This design was run with a modified .lib file in place of the original IHP SG13G2 PDK's. Gate delays, capacitances and power were changed (see the excerpt below), so these are not the results of the original IHP SG13G2. The PDK's .lef, .gds and wire RC files are unchanged.

`src/rtl/hdmi_period_scheduler.sv`:
```
// HDMI period scheduler: raster timing, video preamble/guard band, and a
// once-per-line data island slot shared round-robin among packet sources.
// Every output is registered and describes the x/y presented in that cycle.
module hdmi_period_scheduler #(
    parameter int H_ACTIVE   = 640,
    parameter int H_FRONT    = 16,
    parameter int H_SYNC     = 96,
    parameter int H_BACK     = 48,
    parameter int V_ACTIVE   = 480,
    parameter int V_FRONT    = 10,
    parameter int V_SYNC     = 2,
    parameter int V_BACK     = 33,
    parameter int NUM_REQ    = 2,
    parameter int ISL_OFFSET = 4
) (
    input  logic               clk,
    input  logic               reset,
    input  logic [NUM_REQ-1:0] pkt_req,
    output logic [NUM_REQ-1:0] pkt_grant,
    output logic [4:0]         pkt_idx,
    output logic [11:0]        x,
    output logic [11:0]        y,
    output logic               hSync,
    output logic               vSync,
    output logic               VDE,
    output logic               ADE,
    output logic               vid_pre,
    output logic               vid_gb,
    output logic               isl_pre,
    output logic               isl_gb
);

    localparam int H_TOTAL = H_ACTIVE + H_FRONT + H_SYNC + H_BACK;
    localparam int V_TOTAL = V_ACTIVE + V_FRONT + V_SYNC + V_BACK;
    localparam int H_BLANK = H_TOTAL - H_ACTIVE;
    localparam int IS      = H_ACTIVE + ISL_OFFSET;

    // Island = 8 preamble + 2 guard + 32 packet + 2 guard, and it must still
    // leave 12 control clocks plus the 10-clock video preamble/guard band.
    localparam bit ISL_EN = (H_BLANK >= ISL_OFFSET + 44 + 12 + 10);

    localparam int PW = (NUM_REQ > 1) ? $clog2(NUM_REQ) : 1;

    localparam logic [11:0] HT_M1 = 12'(H_TOTAL - 1);
    localparam logic [11:0] VT_M1 = 12'(V_TOTAL - 1);
    localparam logic [11:0] HA    = 12'(H_ACTIVE);
    localparam logic [11:0] VA    = 12'(V_ACTIVE);
    localparam logic [11:0] HS_B  = 12'(H_ACTIVE + H_FRONT);
    localparam logic [11:0] HS_E  = 12'(H_ACTIVE + H_FRONT + H_SYNC - 1);
    localparam logic [11:0] VS_B  = 12'(V_ACTIVE + V_FRONT);
    localparam logic [11:0] VS_E  = 12'(V_ACTIVE + V_FRONT + V_SYNC - 1);
    localparam logic [11:0] VP_B  = 12'(H_TOTAL - 10);
    localparam logic [11:0] VP_E  = 12'(H_TOTAL - 3);
    localparam logic [11:0] VG_B  = 12'(H_TOTAL - 2);
    localparam logic [11:0] IS_M1 = 12'(IS - 1);

    typedef enum logic [2:0] {
        ST_IDLE,
        ST_PRE,
        ST_LGB,
        ST_PKT,
        ST_TGB
    } state_t;

    state_t               state_reg;
    logic [5:0]           phase_reg;
    logic [PW-1:0]        ptr_reg;

    logic [11:0]          x_next;
    logic [11:0]          y_next;
    logic [11:0]          y_succ;
    logic                 succ_active;

    logic                 req_any;
    logic [NUM_REQ-1:0]   sel_onehot;
    logic [PW-1:0]        sel_idx;
    logic [PW-1:0]        ptr_adv;

    // Next raster position; outputs are decoded from it so that they line up
    // with the registered x/y they are launched together with.
    always_comb begin
        x_next = x + 12'd1;
        y_next = y;
        if (x == HT_M1) begin
            x_next = 12'd0;
            y_next = (y == VT_M1) ? 12'd0 : y + 12'd1;
        end
        y_succ      = (y_next == VT_M1) ? 12'd0 : y_next + 12'd1;
        succ_active = (y_succ < VA);
    end

    // Round-robin pick: first requester at or after the pointer, wrapping.
    always_comb begin
        int k;
        sel_onehot = '0;
        sel_idx    = '0;
        req_any    = 1'b0;
        for (int i = 0; i < NUM_REQ; i++) begin
            k = int'(ptr_reg) + i;
            if (k >= NUM_REQ) begin
                k = k - NUM_REQ;
            end
            if (!req_any && pkt_req[k]) begin
                req_any       = 1'b1;
                sel_idx       = PW'(k);
                sel_onehot[k] = 1'b1;
            end
        end
        ptr_adv = (sel_idx == PW'(NUM_REQ - 1)) ? '0 : sel_idx + 1'b1;
    end

    // Raster counters and the video timing flags derived from them.
    always_ff @(posedge clk or posedge reset) begin
        if (reset) begin
            x       <= '0;
            y       <= '0;
            VDE     <= 1'b0;
            hSync   <= 1'b0;
            vSync   <= 1'b0;
            vid_pre <= 1'b0;
            vid_gb  <= 1'b0;
        end else begin
            x       <= x_next;
            y       <= y_next;
            VDE     <= (x_next < HA) && (y_next < VA);
            hSync   <= (x_next >= HS_B) && (x_next <= HS_E);
            vSync   <= (y_next >= VS_B) && (y_next <= VS_E);
            vid_pre <= succ_active && (x_next >= VP_B) && (x_next <= VP_E);
            vid_gb  <= succ_active && (x_next >= VG_B);
        end
    end

    // Data island sequencer: one slot per line, decided in the cycle before
    // the slot starts; the grant is held until the trailing guard band ends.
    always_ff @(posedge clk or posedge reset) begin
        if (reset) begin
            state_reg <= ST_IDLE;
            phase_reg <= '0;
            ptr_reg   <= '0;
            pkt_grant <= '0;
            pkt_idx   <= '0;
            isl_pre   <= 1'b0;
            isl_gb    <= 1'b0;
            ADE       <= 1'b0;
        end else begin
            case (state_reg)
                ST_IDLE: begin
                    if (ISL_EN && (x == IS_M1) && req_any) begin
                        state_reg <= ST_PRE;
                        phase_reg <= '0;
                        ptr_reg   <= ptr_adv;
                        pkt_grant <= sel_onehot;
                        isl_pre   <= 1'b1;
                    end
                end
                ST_PRE: begin
                    if (phase_reg == 6'd7) begin
                        state_reg <= ST_LGB;
                        phase_reg <= '0;
                        isl_pre   <= 1'b0;
                        isl_gb    <= 1'b1;
                    end else begin
                        phase_reg <= phase_reg + 6'd1;
                    end
                end
                ST_LGB: begin
                    if (phase_reg == 6'd1) begin
                        state_reg <= ST_PKT;
                        phase_reg <= '0;
                        isl_gb    <= 1'b0;
                        ADE       <= 1'b1;
                        pkt_idx   <= '0;
                    end else begin
                        phase_reg <= phase_reg + 6'd1;
                    end
                end
                ST_PKT: begin
                    if (phase_reg == 6'd31) begin
                        state_reg <= ST_TGB;
                        phase_reg <= '0;
                        ADE       <= 1'b0;
                        pkt_idx   <= '0;
                        isl_gb    <= 1'b1;
                    end else begin
                        phase_reg <= phase_reg + 6'd1;
                        pkt_idx   <= phase_reg[4:0] + 5'd1;
                    end
                end
                ST_TGB: begin
                    if (phase_reg == 6'd1) begin
                        state_reg <= ST_IDLE;
                        phase_reg <= '0;
                        isl_gb    <= 1'b0;
                        pkt_grant <= '0;
                    end else begin
                        phase_reg <= phase_reg + 6'd1;
                    end
                end
                default: begin
                    state_reg <= ST_IDLE;
                    phase_reg <= '0;
                    pkt_grant <= '0;
                    pkt_idx   <= '0;
                    isl_pre   <= 1'b0;
                    isl_gb    <= 1'b0;
                    ADE       <= 1'b0;
                end
            endcase
        end
    end

endmodule

```
`config.mk`:
```
export PLATFORM = ihp-sg13g2
export DESIGN_NAME = hdmi_period_scheduler
export DESIGN_NICKNAME = d
export VERILOG_FILES = /design/src/rtl/hdmi_period_scheduler.sv
export SDC_FILE = /design/constraint.sdc
export NUM_CORES = 1
export LEC_CHECK = 0
export ABC_AREA = 1
export BUFFER_PORTS_ARGS = -buffer_cell sg13g2_buf_4
export CAP_MARGIN = 20
export CORE_UTILIZATION = 55
export DETAILED_ROUTE_END_ITERATION = 10
export GPL_ROUTABILITY_DRIVEN = 1
export LIB_FILES = /design/modified/sg13g2_stdcell_typ_1p20V_25C.lib
export PLACE_DENSITY = 0.79
export SYNTH_ARGS = -nofsm -noshare
export SYNTH_HDL_FRONTEND = slang
export SYNTH_SLANG_ARGS = --single-unit
```
`constraint.sdc`:
```
create_clock -name clk -period 2.1 [get_ports clk]
set_input_delay 0.525 -clock clk [delete_from_list [all_inputs] [get_ports clk]]
set_output_delay 0.525 -clock clk [all_outputs]
set_load 0.01 [all_outputs]
```
`ihp-sg13g2_excerpts/config.mk`:
```
# From ihp-sg13g2/config.mk (excerpt)
# A value set with ?= is a default, which the design's own settings replace.
export DONT_USE_CELLS += \
sg13g2_lgcp_1 \
sg13g2_sighold \
sg13g2_slgcp_1 \
sg13g2_dfrbp_2
export CORE_MARGIN ?= 17.5
export PLACE_DENSITY ?= 0.65
export MIN_ROUTING_LAYER    ?= Metal2
export MAX_ROUTING_LAYER    ?= Metal5
```
`ihp-sg13g2_excerpts/tech.lef`:
```
# From ihp-sg13g2/lef/sg13g2_tech.lef (excerpt)
LAYER Metal2
  TYPE ROUTING ;
  DIRECTION VERTICAL ;
  PITCH 0.48 ;
  WIDTH 0.20 ;
END Metal2
LAYER Metal3
  TYPE ROUTING ;
  DIRECTION HORIZONTAL ;
  PITCH 0.42 ;
  WIDTH 0.20 ;
END Metal3
LAYER Metal4
  TYPE ROUTING ;
  DIRECTION VERTICAL ;
  PITCH 0.48 ;
  WIDTH 0.20 ;
END Metal4
LAYER Metal5
  TYPE ROUTING ;
  DIRECTION HORIZONTAL ;
  PITCH 0.42 ;
  WIDTH 0.20 ;
END Metal5
# From ihp-sg13g2/lef/sg13g2_stdcell.lef (excerpt)
SITE CoreSite
  CLASS CORE ;
  SIZE 0.48 BY 3.78 ;
END CoreSite
```
`ihp-sg13g2_excerpts/setRC.tcl`:
```
# From ihp-sg13g2/setRC.tcl (excerpt)
# kohm/um and pF/um, for estimates until the routed wires are extracted.
set_layer_rc -layer Metal2 -resistance 2.53519E-03 -capacitance 1.69121E-04
set_layer_rc -layer Metal3 -resistance 1.54329E-03 -capacitance 1.82832E-04
set_layer_rc -layer Metal4 -resistance 6.31424E-04 -capacitance 1.66454E-04
set_layer_rc -layer Metal5 -resistance 6.84051E-04 -capacitance 8.57431E-05
set_wire_rc -signal -resistance 2.07259E-03 -capacitance 1.73072E-04
set_wire_rc -clock -resistance 2.48603E-03 -capacitance 1.44812E-04
```
`ihp-sg13g2_excerpts/modified/cells.lib`:
```
/* modified .lib: these are not the original PDK's values */
/* An excerpt, not the whole library; the values are the modified ones that the flow read. It holds,
   for a selection of cell families, the type with the most instances after synthesis of the first
   run. Some cells of the worst setup path after synthesis of the first run are included. Some of
   that path's arcs have their delay table, with only the index points near the path's slews and
   loads. The other tables are samples, cut to their first index points. Everything else is left
   out. */
/* /design/modified/sg13g2_stdcell_typ_1p20V_25C.lib (modified) */
library (sg13g2_stdcell_typ_1p20V_25C) {
  delay_model : table_lookup;
  capacitive_load_unit (1,pf);
  leakage_power_unit : "1pW";
  time_unit : "1ns";
  voltage_unit : "1V";
  nom_voltage : 1.2;
  power_lut_template (POWER_7x7ds1) {
    variable_1 : input_transition_time;
    variable_2 : total_output_net_capacitance;
  }
  lu_table_template (TIMING_DELAY_7x7ds1) {
    variable_1 : input_net_transition;
    variable_2 : total_output_net_capacitance;
  }
  power_lut_template (passive_POWER_7x1ds1) {
    variable_1 : input_transition_time;
  }
  cell (sg13g2_a21oi_1) {
    area : 9.072;
    cell_leakage_power : 117.911;
    pin (Y) {
      direction : "output";
      function : "!((A1*A2)+B1)";
      max_capacitance : 0.3;
      timing () {
        related_pin : "A1";
        timing_sense : negative_unate;
        timing_type : combinational;
        cell_rise (TIMING_DELAY_7x7ds1) {
          index_1 ("0.0186, 0.0966");
          index_2 ("0.001, 0.0234, 0.039");
          values ( \
            "0.0492557, 0.187638, 0.282173", \
            "0.0762802, 0.22172, 0.3167" \
          );
        }
      }
    }
    pin (A1) {
      direction : "input";
      capacitance : 0.00304406;
    }
    pin (A2) {
      direction : "input";
      capacitance : 0.00307998;
    }
    pin (B1) {
      direction : "input";
      capacitance : 0.00290707;
    }
  }
  cell (sg13g2_and3_1) {
    area : 12.7008;
    cell_leakage_power : 168.661;
    pin (X) {
      direction : "output";
      function : "(A*B*C)";
      max_capacitance : 0.3;
      timing () {
        related_pin : "A";
        timing_sense : positive_unate;
        timing_type : combinational;
        cell_rise (TIMING_DELAY_7x7ds1) {
          index_1 ("0.0186, 0.0966");
          index_2 ("0.001, 0.0234");
          values ( \
            "0.130356, 0.239987", \
            "0.176465, 0.286836" \
          );
        }
      }
    }
    pin (A) {
      direction : "input";
      capacitance : 0.00256108;
    }
    pin (B) {
      direction : "input";
      capacitance : 0.00253955;
    }
    pin (C) {
      direction : "input";
      capacitance : 0.0025477;
    }
  }
  cell (sg13g2_dfrbpq_1) {
    area : 48.9888;
    cell_leakage_power : 347.151;
    pin (Q) {
      direction : "output";
      function : "IQ";
      max_capacitance : 0.3;
      timing () {
        related_pin : "CLK";
        timing_sense : non_unate;
        timing_type : rising_edge;
        cell_rise (TIMING_DELAY_7x7ds1) {
          index_1 ("0.0186, 0.0966, 0.174");
          index_2 ("0.001, 0.0234");
          values ( \
            "0.137555, 0.194969", \
            "0.170617, 0.228538", \
            "0.193206, 0.25102" \
          );
        }
      }
    }
    pin (CLK) {
      direction : "input";
      capacitance : 0.00296356;
      internal_power () {
        rise_power (passive_POWER_7x1ds1) {
          index_1 ("0.0186, 0.0966, 0.174");
          values ( \
            "0.0110468, 0.0106605, 0.0106869" \
          );
        }
      }
    }
    pin (D) {
      direction : "input";
      capacitance : 0.00151899;
    }
    pin (RESET_B) {
      direction : "input";
      capacitance : 0.00544273;
    }
    ff (IQ,IQN) {
      clear : "RESET_B'";
      clocked_on : "CLK";
      next_state : "D";
    }
  }
  cell (sg13g2_inv_1) {
    area : 5.4432;
    cell_leakage_power : 63.6332;
    pin (Y) {
      direction : "output";
      function : "!(A)";
      max_capacitance : 0.3;
    }
    pin (A) {
      direction : "input";
      capacitance : 0.00260938;
    }
  }
  cell (sg13g2_inv_4) {
    area : 10.8864;
    pin (Y) {
      direction : "output";
      function : "!(A)";
      max_capacitance : 1.2;
      timing () {
        related_pin : "A";
        timing_sense : negative_unate;
        timing_type : combinational;
        cell_fall (TIMING_DELAY_7x7ds1) {
          index_1 ("0.0186, 0.0966, 0.174");
          index_2 ("0.001, 0.0936, 0.156");
          values ( \
            "0.0182164, 0.080768, 0.119776", \
            "0.0358179, 0.131798, 0.174234", \
            "0.044726, 0.169822, 0.219931" \
          );
        }
      }
    }
    pin (A) {
      direction : "input";
      capacitance : 0.0102112;
    }
  }
  cell (sg13g2_nand2_1) {
    area : 7.2576;
    cell_leakage_power : 50.3723;
    pin (Y) {
      direction : "output";
      function : "!(A*B)";
      max_capacitance : 0.3;
      timing () {
        related_pin : "A";
        timing_sense : negative_unate;
        timing_type : combinational;
        cell_rise (TIMING_DELAY_7x7ds1) {
          index_1 ("0.0186, 0.0966");
          index_2 ("0.001, 0.0234");
          values ( \
            "0.0211277, 0.0807801", \
            "0.0406462, 0.120447" \
          );
        }
      }
      internal_power () {
        related_pin : "B";
        rise_power (POWER_7x7ds1) {
          index_1 ("0.0186, 0.0966, 0.174");
          index_2 ("0.001, 0.0234");
          values ( \
            "0.00117007, 0.00125857", \
            "0.00107857, 0.00117692", \
            "0.00114835, 0.00113993" \
          );
        }
      }
    }
    pin (A) {
      direction : "input";
      capacitance : 0.00303023;
    }
    pin (B) {
      direction : "input";
      capacitance : 0.00312703;
    }
  }
  cell (sg13g2_nand2_2) {
    area : 10.8864;
    pin (Y) {
      direction : "output";
      function : "!(A*B)";
      max_capacitance : 0.6;
      timing () {
        related_pin : "A";
        timing_sense : negative_unate;
        timing_type : combinational;
        cell_rise (TIMING_DELAY_7x7ds1) {
          index_1 ("0.0186, 0.0966");
          index_2 ("0.001, 0.0468, 0.078");
          values ( \
            "0.0190137, 0.0806246, 0.120961", \
            "0.0362439, 0.120297, 0.162034" \
          );
        }
      }
    }
    pin (A) {
      direction : "input";
      capacitance : 0.0058712;
    }
    pin (B) {
      direction : "input";
      capacitance : 0.00599879;
    }
  }
  cell (sg13g2_nand3_1) {
    area : 9.072;
    pin (Y) {
      direction : "output";
      function : "!(A*B*C)";
      max_capacitance : 0.3;
      timing () {
        related_pin : "A";
        timing_sense : negative_unate;
        timing_type : combinational;
        cell_fall (TIMING_DELAY_7x7ds1) {
          index_1 ("0.0186, 0.0966, 0.174");
          index_2 ("0.001, 0.0234");
          values ( \
            "0.0408545, 0.167626", \
            "0.0645612, 0.201885", \
            "0.0796389, 0.234666" \
          );
        }
      }
    }
    pin (A) {
      direction : "input";
      capacitance : 0.00302376;
    }
    pin (B) {
      direction : "input";
      capacitance : 0.00315996;
    }
    pin (C) {
      direction : "input";
      capacitance : 0.00312813;
    }
  }
  cell (sg13g2_nor2_1) {
    area : 7.2576;
    cell_leakage_power : 79.6066;
    pin (Y) {
      direction : "output";
      function : "!(A+B)";
      max_capacitance : 0.3;
      internal_power () {
        related_pin : "B";
        rise_power (POWER_7x7ds1) {
          index_1 ("0.0186, 0.0966, 0.174");
          index_2 ("0.001, 0.0234, 0.039");
          values ( \
            "0.00141704, 0.00168208, 0.00168367", \
            "0.00136412, 0.0015214, 0.00154393", \
            "0.00146187, 0.00150737, 0.00151945" \
          );
        }
      }
    }
    pin (A) {
      direction : "input";
      capacitance : 0.00337515;
    }
    pin (B) {
      direction : "input";
      capacitance : 0.00324016;
    }
  }
  cell (sg13g2_nor2_2) {
    area : 10.8864;
    pin (Y) {
      direction : "output";
      function : "!(A+B)";
      max_capacitance : 0.3;
      timing () {
        related_pin : "A";
        timing_sense : negative_unate;
        timing_type : combinational;
        cell_rise (TIMING_DELAY_7x7ds1) {
          index_1 ("0.0186, 0.0966, 0.174");
          index_2 ("0.001, 0.0234");
          values ( \
            "0.0346672, 0.0934586", \
            "0.0552007, 0.12047", \
            "0.0656396, 0.141442" \
          );
        }
      }
    }
    pin (A) {
      direction : "input";
      capacitance : 0.00644169;
    }
    pin (B) {
      direction : "input";
      capacitance : 0.0062208;
    }
  }
  cell (sg13g2_o21ai_1) {
    area : 9.072;
    cell_leakage_power : 145.636;
    pin (Y) {
      direction : "output";
      function : "!((A1+A2)*B1)";
      max_capacitance : 0.3;
      timing () {
        related_pin : "A1";
        timing_sense : negative_unate;
        timing_type : combinational;
        cell_rise (TIMING_DELAY_7x7ds1) {
          index_1 ("0.0186, 0.0966, 0.174");
          index_2 ("0.001, 0.0234");
          values ( \
            "0.062831, 0.210209", \
            "0.0896274, 0.24067", \
            "0.107051, 0.266739" \
          );
        }
      }
    }
    pin (A1) {
      direction : "input";
      capacitance : 0.00404586;
    }
    pin (A2) {
      direction : "input";
      capacitance : 0.00400872;
    }
    pin (B1) {
      direction : "input";
      capacitance : 0.00385156;
    }
  }
  cell (sg13g2_xnor2_1) {
    area : 14.5152;
    cell_leakage_power : 204.505;
    pin (Y) {
      direction : "output";
      function : "!(A^B)";
      max_capacitance : 0.3;
      timing () {
        related_pin : "A";
        timing_sense : non_unate;
        timing_type : combinational;
        cell_rise (TIMING_DELAY_7x7ds1) {
          index_1 ("0.0186, 0.0966, 0.174");
          index_2 ("0.001, 0.0234, 0.039");
          values ( \
            "0.0723468, 0.247932, 0.367542", \
            "0.108977, 0.290715, 0.410809", \
            "0.131733, 0.327668, 0.448799" \
          );
        }
      }
    }
    pin (A) {
      direction : "input";
      capacitance : 0.00601532;
    }
    pin (B) {
      direction : "input";
      capacitance : 0.00544449;
    }
  }
}
```
Results with the modified .lib:
Use of the excerpt's cells after synthesis of the first run:

Cells by type
* inv_1: count 65, area 353.8 um^2
* nor2_1: count 57, area 413.7 um^2
* nand2_1: count 52, area 377.4 um^2
* dfrbpq_1: count 49, area 2400.5 um^2
* o21ai_1: count 21, area 190.5 um^2
* nand3_1: count 20, area 181.4 um^2
* nand2_2: count 7, area 76.2 um^2
* xnor2_1: count 5, area 72.6 um^2
* nor2_2: count 5, area 54.4 um^2
* a21oi_1: count 5, area 45.4 um^2
* and3_1: count 2, area 25.4 um^2
* inv_4: count 1, area 10.9 um^2
* types not in the excerpt (10): count 50, area 531.5 um^2
* total: count 339, area 4733.7 um^2

Cell delays on the worst setup path before layout of the first run:

Ideal clock, no wire load.

* kind: register -> register
* clock arrival at the launching flip-flop: 0.0000 ns

Arc by arc
* dfrbpq_1: pins CLK to Q, edge in and out rise to rise, slew at the input 0.0000 ns, fanout 4, load 0.0220 pF, arc delay 0.1833 ns
* nand2_2: pins A to Y, edge in and out rise to fall, slew at the input 0.0859 ns, fanout 4, load 0.0170 pF, arc delay 0.0812 ns
* nor2_2: pins A to Y, edge in and out fall to rise, slew at the input 0.0669 ns, fanout 6, load 0.0211 pF, arc delay 0.1038 ns
* nand3_1: pins A to Y, edge in and out rise to fall, slew at the input 0.0941 ns, fanout 4, load 0.0176 pF, arc delay 0.1652 ns
* nor3_2: pins C to Y, edge in and out fall to rise, slew at the input 0.1585 ns, fanout 4, load 0.0160 pF, arc delay 0.1363 ns
* nand2_2: pins A to Y, edge in and out rise to fall, slew at the input 0.1331 ns, fanout 3, load 0.0117 pF, arc delay 0.0792 ns
* nor2_2: pins B to Y, edge in and out fall to rise, slew at the input 0.0607 ns, fanout 4, load 0.0152 pF, arc delay 0.0793 ns
* nand2_1: pins A to Y, edge in and out rise to fall, slew at the input 0.0753 ns, fanout 1, load 0.0030 pF, arc delay 0.0523 ns
* nand2_1: pins A to Y, edge in and out fall to rise, slew at the input 0.0375 ns, fanout 1, load 0.0062 pF, arc delay 0.0410 ns
* nand2_2: pins B to Y, edge in and out rise to fall, slew at the input 0.0426 ns, fanout 2, load 0.0080 pF, arc delay 0.0528 ns
* nor2_2: pins A to Y, edge in and out fall to rise, slew at the input 0.0390 ns, fanout 3, load 0.0165 pF, arc delay 0.0819 ns
* inv_4: pins A to Y, edge in and out rise to fall, slew at the input 0.0836 ns, fanout 3, load 0.0128 pF, arc delay 0.0444 ns
* nor2_2: pins B to Y, edge in and out fall to rise, slew at the input 0.0300 ns, fanout 2, load 0.0093 pF, arc delay 0.0530 ns
* nand2_2: pins B to Y, edge in and out rise to fall, slew at the input 0.0510 ns, fanout 1, load 0.0058 pF, arc delay 0.0506 ns
* nand2_2: pins A to Y, edge in and out fall to rise, slew at the input 0.0320 ns, fanout 2, load 0.0093 pF, arc delay 0.0338 ns
* nand2_2: pins A to Y, edge in and out rise to fall, slew at the input 0.0441 ns, fanout 1, load 0.0034 pF, arc delay 0.0373 ns
* nor3_1: pins B to Y, edge in and out fall to rise, slew at the input 0.0259 ns, fanout 1, load 0.0015 pF, arc delay 0.0688 ns

* data arrival time: 1.3441 ns
* required time: 1.9885 ns
* path slack: 0.6445 ns

Results with the modified .lib:
==> out/qor.yml, run 1 <==
synthesis:
  synth_cell_types: 22
  synthesis.area_um2: 4730
  synthTopCellsByCount: "65 x inv_1, 57 x nor2_1, 52 x nand2_1"
  synth_area_per_cell_um2: 14.0
  synth_top_cell_by_area: "dfrbpq_1"
  ys.warnings.count: 1
  synthCells: 339
  yosys_register_bits: 49
  ys.flop_type: "dfrbpq_1"
  synth_fp_nets: 343
  ys_seq_area_frac: 0.507
  synth_top_area_frac: 0.507
  synth_area_leaders: "dfrbpq_1 51%, nor2_1 8.7%, nand2_1 8.0%"
  yosysMostFrequentCell: "inv_1"
global_routing:
  metal4_usage: 0
  grt_max_degree: 9
  grt_pass1_vias: 2366
  antenna_found_initial: 0
  grt_use_total: 0.0770
  grt_use_metal2: 0.207
  grt-ovfl-total: 0
  grt_pass1_wl_um: 14200
  metal3_usage: 0.112
  busiest_layer: "Metal2"
sta:
  timing.setup.tns_ns: 0
  fmax_mhz: 588
  finalSetupViolations: 0
  slew_viol_final: 0
  slew_headroom: 0.866
  whs_ns: 0.265
  fin_ws_ns: 0.398
  grt_setup_unrepaired: "no"
  fin_crit_ns: 1.70
  tightest_slew_ns: 0.336
  period_share: 0.810
  drv_fanout: 0
  hold_viol: 0
  finalClockSkew_ns: 0.00487
critical_path:
  path_class: "reg -> reg"
  critical-path-max-stage-delay_ns: 0.23
  crit_chain: "nand2_2 > nor2_2 > nand3_1 > nor3_2 > nand2_2 > nor2_2 > nand2_1 > nand2_1 > nand2_2 > nor2_2 > inv_4 > nor2_2 > nand2_2 > nand2_2 > nand2_2 > nor3_1"
  cp_max_fo: 6
  r2r_slack_ns: 0.40
  cp-start-kind: "flop"
  arrival_ns: 1.82
  required_ns: 2.22
  crit_path_frequent_cell: "nand2_2"
  cp-end-kind: "flop"
  worstReg2RegStart: "x[2]"
  r2r_cells: 16
  slowest_stage: "dfrbpq_1"
  timing.rr.end: "vid_pre"
placement:
  globalplace.congestion: 0.487
  portBuffers: 42
  dp.cells: 389
  dpl-instance-area_um2: 5410
  place_ws_ns: 0.404
  dp_hpwl_um: 6810
finish:
  multiInputGateArea_um2: 1970
  area_growth_pct: 19.1
  fillCellCount: 459
  nets: 404
  utilization: 0.674
  seq_area_um2: 2400
  design_area_um2: 5640
  n_antenna_cell: 0
  stdcell_count: 405
  drive_gt1_frac: 0.188
pwr:
  power.total_mw: 1.68
  max-vdd-ir-drop_v: 0.00481
  p_leak_nw: 173
  p_per_area_nw_per_um2: 298
clocking:
  cts_tree: "done"
  h-tree-depth: 3
  cts_sinks: 49
  cts_made_buffers: 9
  path_clk_slew_ns: 0.05
  clk_path_buf_depth: 2
  hold_buffers: 0
  cts_resized: 0
  cts_setup_buffers: 0
  clock_latency_ns: 0.23
  cts-root-buf: "buf_4"
min_path:
  whs_path_depth: 1
  min_to: "x[0]"
  min_path_type: "reg -> reg"
  min_from: "x[0]"
floorplan:
  die-width_um: 128
  num_io_pins: 43
  start_util: 0.566
  nWellTaps: 0
  die-area_um2: 16300
  fp.dieH_um: 128
  row_count: 24
  coreArea_um2: 8360
routing:
  vias: 2311
  drt_pre_antenna_iters: 4
  wirelength_um: 8410
  drtAntennaViolNets: 0
  routed_via_density: 5.71
  drc: 0
  routedWlPerCell_um: 20.8
  first_iter_violations: 170
run:
  drv_cap: 0
status:
  status: "finished clean"
## final cells by class
| cell class | count | area share |
|---|---|---|
| sequential | 49 | 0.426 |
| clock buffer | 16 | 0.0412 |
| timing repair buffer | 50 | 0.119 |
| inverter | 66 | 0.0647 |
| multi-input combinational | 224 | 0.349 |
## per-layer routing
metal / up-vias / wire length (µm)
Metal3: 58 / 3560
Metal1: 1239 / -
Metal2: 1014 / 4610
Metal4: 0 / 232
Metal5: - / 0
## worst max-delay path, delay by kind of cell (launching register included)
family                 cells  cell delay (ns)
DFF                        1             0.23
buffers and inverters      1             0.06
and+or+nand+nor           15             1.29
## logic make-up (layout without fill, tap and decap cells)
kind of cell,count (synthesis),in the layout,synth area share
simple gates,186,186,0.332
buf+inv,66,132,0.0770
flops,49,49,0.507
compound gates,30,30,0.0598
xor+xnor,8,8,0.0245
## power by group
group	switching (mW)	internal, mW	total, mW
Combinational	0.0144	0.00433	0.0188
Clock	0.218	0.202	0.421
Sequential	0	1.24	1.24
Total	0.233	1.45	1.68
## cell usage in the layout (no fill, tap or decap), types with 5 or more instances in the layout
cell type  netlist  routed
nand4_1          6       6
inv_1           65      65
nand2_2          7       7
o21ai_1         21      21
nor2_1          57      57
nand3_1         20      20
buf_4            0      58
nor3_1          14      14
buf_1            0       6
nor4_1           8       8
xnor2_1          5       5
a21oi_1          5       5
nand2b_1         9       9
nor2_2           5       5
dfrbpq_1        49      49
nand2_1         52      52
## worst max path at each step
stage,start,end,slack [ns]
after CTS,x[2],vid_pre,0.39
after global placement,x[2],vid_pre,0.46
after global routing,x[2],vid_pre,0.15
after detailed placement,x[2],vid_pre,0.40
final,x[2],vid_pre,0.40
after floorplan,reset,ADE,0.38
Note: power is estimated with default switching activity, not from simulation.
==> run 2, diff against run 1 <==
Settings changed: CORE_UTILIZATION 55 to 51, PLACE_DENSITY 0.79 to 0.77.
Clock period 2.1 ns to 1.38 ns, I/O delays scaled along.
Results with the modified .lib:
==> run 2 against run 1 <==
Clock skew grew 0.0025 ns. The run now ends with negative setup slack unresolved. Cell count grew 23%. Hold slack better by 0.0024 ns. Critical endpoint is now vid_gb. Flip-flop and latch count stayed put. Via count increased by 22%. Utilization grew 5.7 points. Non-clock buffer count grew 95.
==> out/qor.yml, run 2 (same netlist as run 1, synthesis figures left out) <==
sta:
  fin_crit_ns: 1.61
  fin_ws_ns: -0.233
  period_share: 1.17
  hold_viol: 0
  whs_ns: 0.268
  slew_viol_final: 0
  finalClockSkew_ns: 0.00732
  finalSetupViolations: 6
  slew_headroom: 0.873
  tightest_slew_ns: 0.319
  fmax_mhz: 620
  grt_setup_unrepaired: "yes"
  drv_fanout: 0
floorplan:
  num_io_pins: 43
  nWellTaps: 0
  row_count: 25
  start_util: 0.522
  fp.dieH_um: 131
  die-area_um2: 17300
  die-width_um: 131
  coreArea_um2: 9070
routing:
  routed_via_density: 5.62
  drc: 0
  first_iter_violations: 253
  wirelength_um: 10700
  vias: 2808
  drtAntennaViolNets: 0
  routedWlPerCell_um: 21.5
  drt_pre_antenna_iters: 4
critical_path:
  arrival_ns: 1.74
  path_class: "reg -> reg"
  cp_max_fo: 3
  critical-path-max-stage-delay_ns: 0.18
  slowest_stage: "dfrbpq_2"
  r2r_slack_ns: -0.23
  cp-start-kind: "flop"
  worstReg2RegStart: "x[8]"
  timing.rr.end: "vid_gb"
  r2r_cells: 14
  required_ns: 1.50
  cp-end-kind: "flop"
  crit_chain: "nand2_2 > inv_2 > nand2_2 > nor2_2 > nand3_1 > buf_2 > nor2_1 > nor2_1 > nor2_2 > nand3_1 > xor2_1 > nor4_1 > buf_2 > nor3_2"
clocking:
  cts_made_buffers: 9
  cts_tree: "done"
  clk_path_buf_depth: 2
  cts_sinks: 49
  h-tree-depth: 3
  hold_buffers: 0
  cts-root-buf: "buf_4"
  clock_latency_ns: 0.23
  path_clk_slew_ns: 0.05
placement:
  globalplace.congestion: 0.474
  dpl-instance-area_um2: 5980
  dp_hpwl_um: 7870
  portBuffers: 42
finish:
  nets: 499
  final_common_cell: "buf_1"
  seq_area_um2: 2420
  utilization: 0.731
  multiInputGateArea_um2: 2160
  drive_gt1_frac: 0.294
  n_antenna_cell: 0
  design_area_um2: 6630
  fillCellCount: 422
  area_growth_pct: 40.1
  final_cell_mix: "85 x buf_1, 59 x buf_4, 56 x inv_1, 47 x nor2_1"
global_routing:
  grt_use_total: 0.0824
  antenna_found_initial: 0
  grt-ovfl-total: 0
  grt_pass1_vias: 2609
  grt_max_degree: 9
  grt_pass1_wl_um: 16200
run:
  drv_cap: 0
min_path:
  min_path_type: "reg -> reg"
  min_from: "isl_gb"
  whs_path_depth: 2
  min_to: "isl_gb"
status:
  violations: "negative setup slack"
  status: "finished with violations"
pwr:
  p_leak_nw: 177
  max-vdd-ir-drop_v: 0.00730
  power.total_mw: 2.57
  p_per_area_nw_per_um2: 388
==> run 2: changes by cell type in the layout (fill, tap and decap cells not counted), sizes merged <==
cell / change
buf: +95
==> run 2: how the worst max path moves through the flow <==
| stage | from | to | slack [ns] | depth (start not counted) |
|---|---|---|---|---|
| after CTS | x[4] | vid_gb | -0.12 | 16 |
| final | x[8] | vid_gb | -0.23 | 14 |
| after detailed placement | x[4] | vid_gb | -0.15 | 15 |
| after floorplan | x[0] | vid_pre | -0.05 | 14 |
| after global routing | x[8] | vid_gb | -0.34 | 14 |
| after global placement | x[3] | vid_pre | -0.11 | 14 |
==> run 2: timing repair <==
action / CTS / global route
hold endpoints to repair: 0 / 0
setup buffers: 11 / 13
pin swaps: 15 / 30
resized for setup: 17 / 46
endpoints found under the setup margin: 6 / 15
==> run 2: final cells by class <==
class,instances,share of cell area
multi-input combinational,224,0.326
inverter,66,0.0580
clock buffer,16,0.0350
sequential,49,0.364
timing repair buffer,145,0.217
==> run 2: worst max-delay path: cells and delay by family, from the launching register on <==
kind	cells	cell delay [ns]
flops	1	0.18
buf+inv	3	0.31
xor+xnor	1	0.18
simple gates	10	0.84
==> run 2: routing by layer <==
metal   wire, µm  up-vias  GRT usage
Metal2      6030     1227      0.234
Metal4       764        2    0.00164
Metal5         6        -          0
Metal3      3930      145      0.111
Metal1         -     1434          -
==> run 2: per-stage QoR <==
stage | std cells | worst slack, ns | setup TNS [ns]
after floorplan | 339 | -0.0547 | -0.0969
after global placement | 465 | -0.113 | -0.305
after detailed placement | 465 | -0.152 | -0.574
after CTS | 490 | -0.120 | -0.452
after global routing | 500 | -0.340 | -2.17
final | 500 | -0.233 | -1.01
==> run 2: report_power, final <==
part	internal [mW]	total [mW]	switching, mW
clock network	0.308	0.651	0.343
logic	0.00719	0.0292	0.0219
registers	1.89	1.89	0
==> run 3, diff against run 2 <==
Settings changed: BUFFER_PORTS_ARGS -buffer_cell sg13g2_buf_4 to -buffer_cell sg13g2_buf_1, CORE_ASPECT_RATIO set to 1.2.
Results with the modified .lib:
==> run 3 against run 2 <==
The flow still finishes with violations (negative setup slack). Global-route usage is 0.20 points lower. Setup slack better by 0.073 ns. Hold slack worse by 0.0068 ns. Sequential power hardly changed. Total power is 0.52% lower. Utilization down 2.9 points. Clock skew is 0.00099 ns lower. Die area grew 0.17%. Via count decreased by 1.5%. First-iteration DRC count fell by 11%. Fmax up 4.8%.
==> out/qor.yml, run 3 (same netlist as run 1, synthesis figures left out) <==
status:
  status: "finished with violations"
  violations: "negative setup slack"
placement:
  dp_hpwl_um: 7800
  portBuffers: 42
  globalplace.congestion: 0.497
  place_ws_ns: -0.180
  dpl-instance-area_um2: 5680
  dp.cells: 465
finish:
  area_growth_pct: 32.2
  stdcell_count: 508
  utilization: 0.702
  design_area_um2: 6260
  n_antenna_cell: 0
  final_cell_mix: "141 x buf_1, 60 x inv_1, 47 x nor2_1, 44 x nand2_1, 43 x dfrbpq_1"
  drive_gt1_frac: 0.165
  final_common_cell: "buf_1"
  nets: 507
  fillCellCount: 426
critical_path:
  crit_start: "x[3]"
  timing.rr.end: "vid_gb"
  worstReg2RegStart: "x[3]"
  r2r_slack_ns: -0.16
  cp_max_fo: 4
  cp-endpoint: "vid_gb"
  required_ns: 1.51
  r2r_cells: 14
  cp-start-kind: "flop"
  arrival_ns: 1.67
  cp-end-kind: "flop"
  path_class: "reg -> reg"
clocking:
  cts_sinks: 49
  cts_tree: "done"
  path_clk_slew_ns: 0.05
  h-tree-depth: 3
  hold_buffers: 0
  clock_latency_ns: 0.23
  clk_path_buf_depth: 2
  cts_made_buffers: 9
  cts-root-buf: "buf_4"
floorplan:
  coreArea_um2: 8920
  num_io_pins: 43
  die-width_um: 123
  nWellTaps: 0
  start_util: 0.531
  fp.dieH_um: 141
  row_count: 27
  die-area_um2: 17300
sta:
  fin_ws_ns: -0.160
  fmax_mhz: 649
  hold_viol: 0
  slew_headroom: 0.923
  drv_fanout: 0
  slew_viol_final: 0
  period_share: 1.12
  tightest_slew_ns: 0.193
  grt_setup_unrepaired: "yes"
  fin_crit_ns: 1.54
  finalSetupViolations: 6
  finalClockSkew_ns: 0.00633
routing:
  drtAntennaViolNets: 0
  routed_via_density: 5.44
  drt_pre_antenna_iters: 4
  routedWlPerCell_um: 20.0
  wirelength_um: 10100
  vias: 2766
  drc: 0
  first_iter_violations: 224
global_routing:
  grt_pass1_vias: 2674
  grt_pass1_wl_um: 16000
  antenna_found_initial: 0
  grt_max_degree: 9
  grt_use_total: 0.0804
  grt-ovfl-total: 0
run:
  drv_cap: 0
pwr:
  p_leak_nw: 177
  p_per_area_nw_per_um2: 409
  max-vdd-ir-drop_v: 0.00282
min_path:
  min_path_type: "reg -> reg"
-- run 3: worst min-delay path by stage --
stage / cells past startpoint / slack, ns / startpoint / end
CTS: 2 / 0.26 / isl_gb / isl_gb
detailed placement: 2 / 0.25 / isl_gb / isl_gb
global route: 2 / 0.29 / pkt_idx[0] / pkt_idx[0]
global placement: 2 / 0.25 / pkt_idx[0] / pkt_idx[0]
floorplan: 1 / 0.24 / x[0] / x[0]
finish: 2 / 0.26 / pkt_idx[0] / pkt_idx[0]
-- run 3: cell type report --
type	count	area, µm²	share of cell area
sequential	49	2410	0.385
multi-input combinational	224	2110	0.337
inverter	66	374	0.0597
clock buffer	16	232	0.0371
timing repair buffer	153	1130	0.181
-- run 3: metal layers --
metal | part of all wire | routed length [µm] | up-vias | GRT usage
Metal1 | - | - | 1444 | -
Metal5 | 0 | 0 | - | 0
Metal4 | 0.060 | 607 | 0 | 0.00111
Metal3 | 0.37 | 3740 | 111 | 0.109
Metal2 | 0.57 | 5790 | 1211 | 0.229
-- run 3: per-stage QoR --
| step | hold slack (ns) | total power, mW | TNS [ns] |
|---|---|---|---|
| after floorplan | 0.236 | 1.94 | -0.0969 |
| after global placement | 0.248 | 1.95 | -0.405 |
| after detailed placement | 0.252 | 1.95 | -0.686 |
| after CTS | 0.265 | 2.57 | -0.718 |
| after global routing | 0.290 | 2.62 | -1.81 |
| final | 0.261 | 2.56 | -0.626 |
-- run 3: worst max-delay path, cell delays in order (launching register included) --
cell	delay, ns
dfrbpq_2	0.17
nand2_2	0.05
nor2_2	0.08
buf_2	0.09
nand3_1	0.05
buf_2	0.10
buf_1	0.07
nor2_1	0.07
nor2_1	0.06
nor2_2	0.07
nand3_1	0.16
xor2_1	0.18
nor4_1	0.12
buf_2	0.13
nor3_2	0.03
-- run 3: what timing repair did --
| item | CTS | global route |
|---|---|---|
| setup buffers | 23 | 11 |
| cloned | 0 | 0 |
| endpoints found under the setup margin | 7 | 22 |
| pin swaps | 12 | 21 |
| resized for setup | 5 | 31 |
-- run 3: report_power, final --
part / switching [mW] / internal [mW] / total [mW]
Combinational: 0.0221 / 0.00523 / 0.0274
Clock: 0.331 / 0.308 / 0.639
Sequential: 0 / 1.89 / 1.89
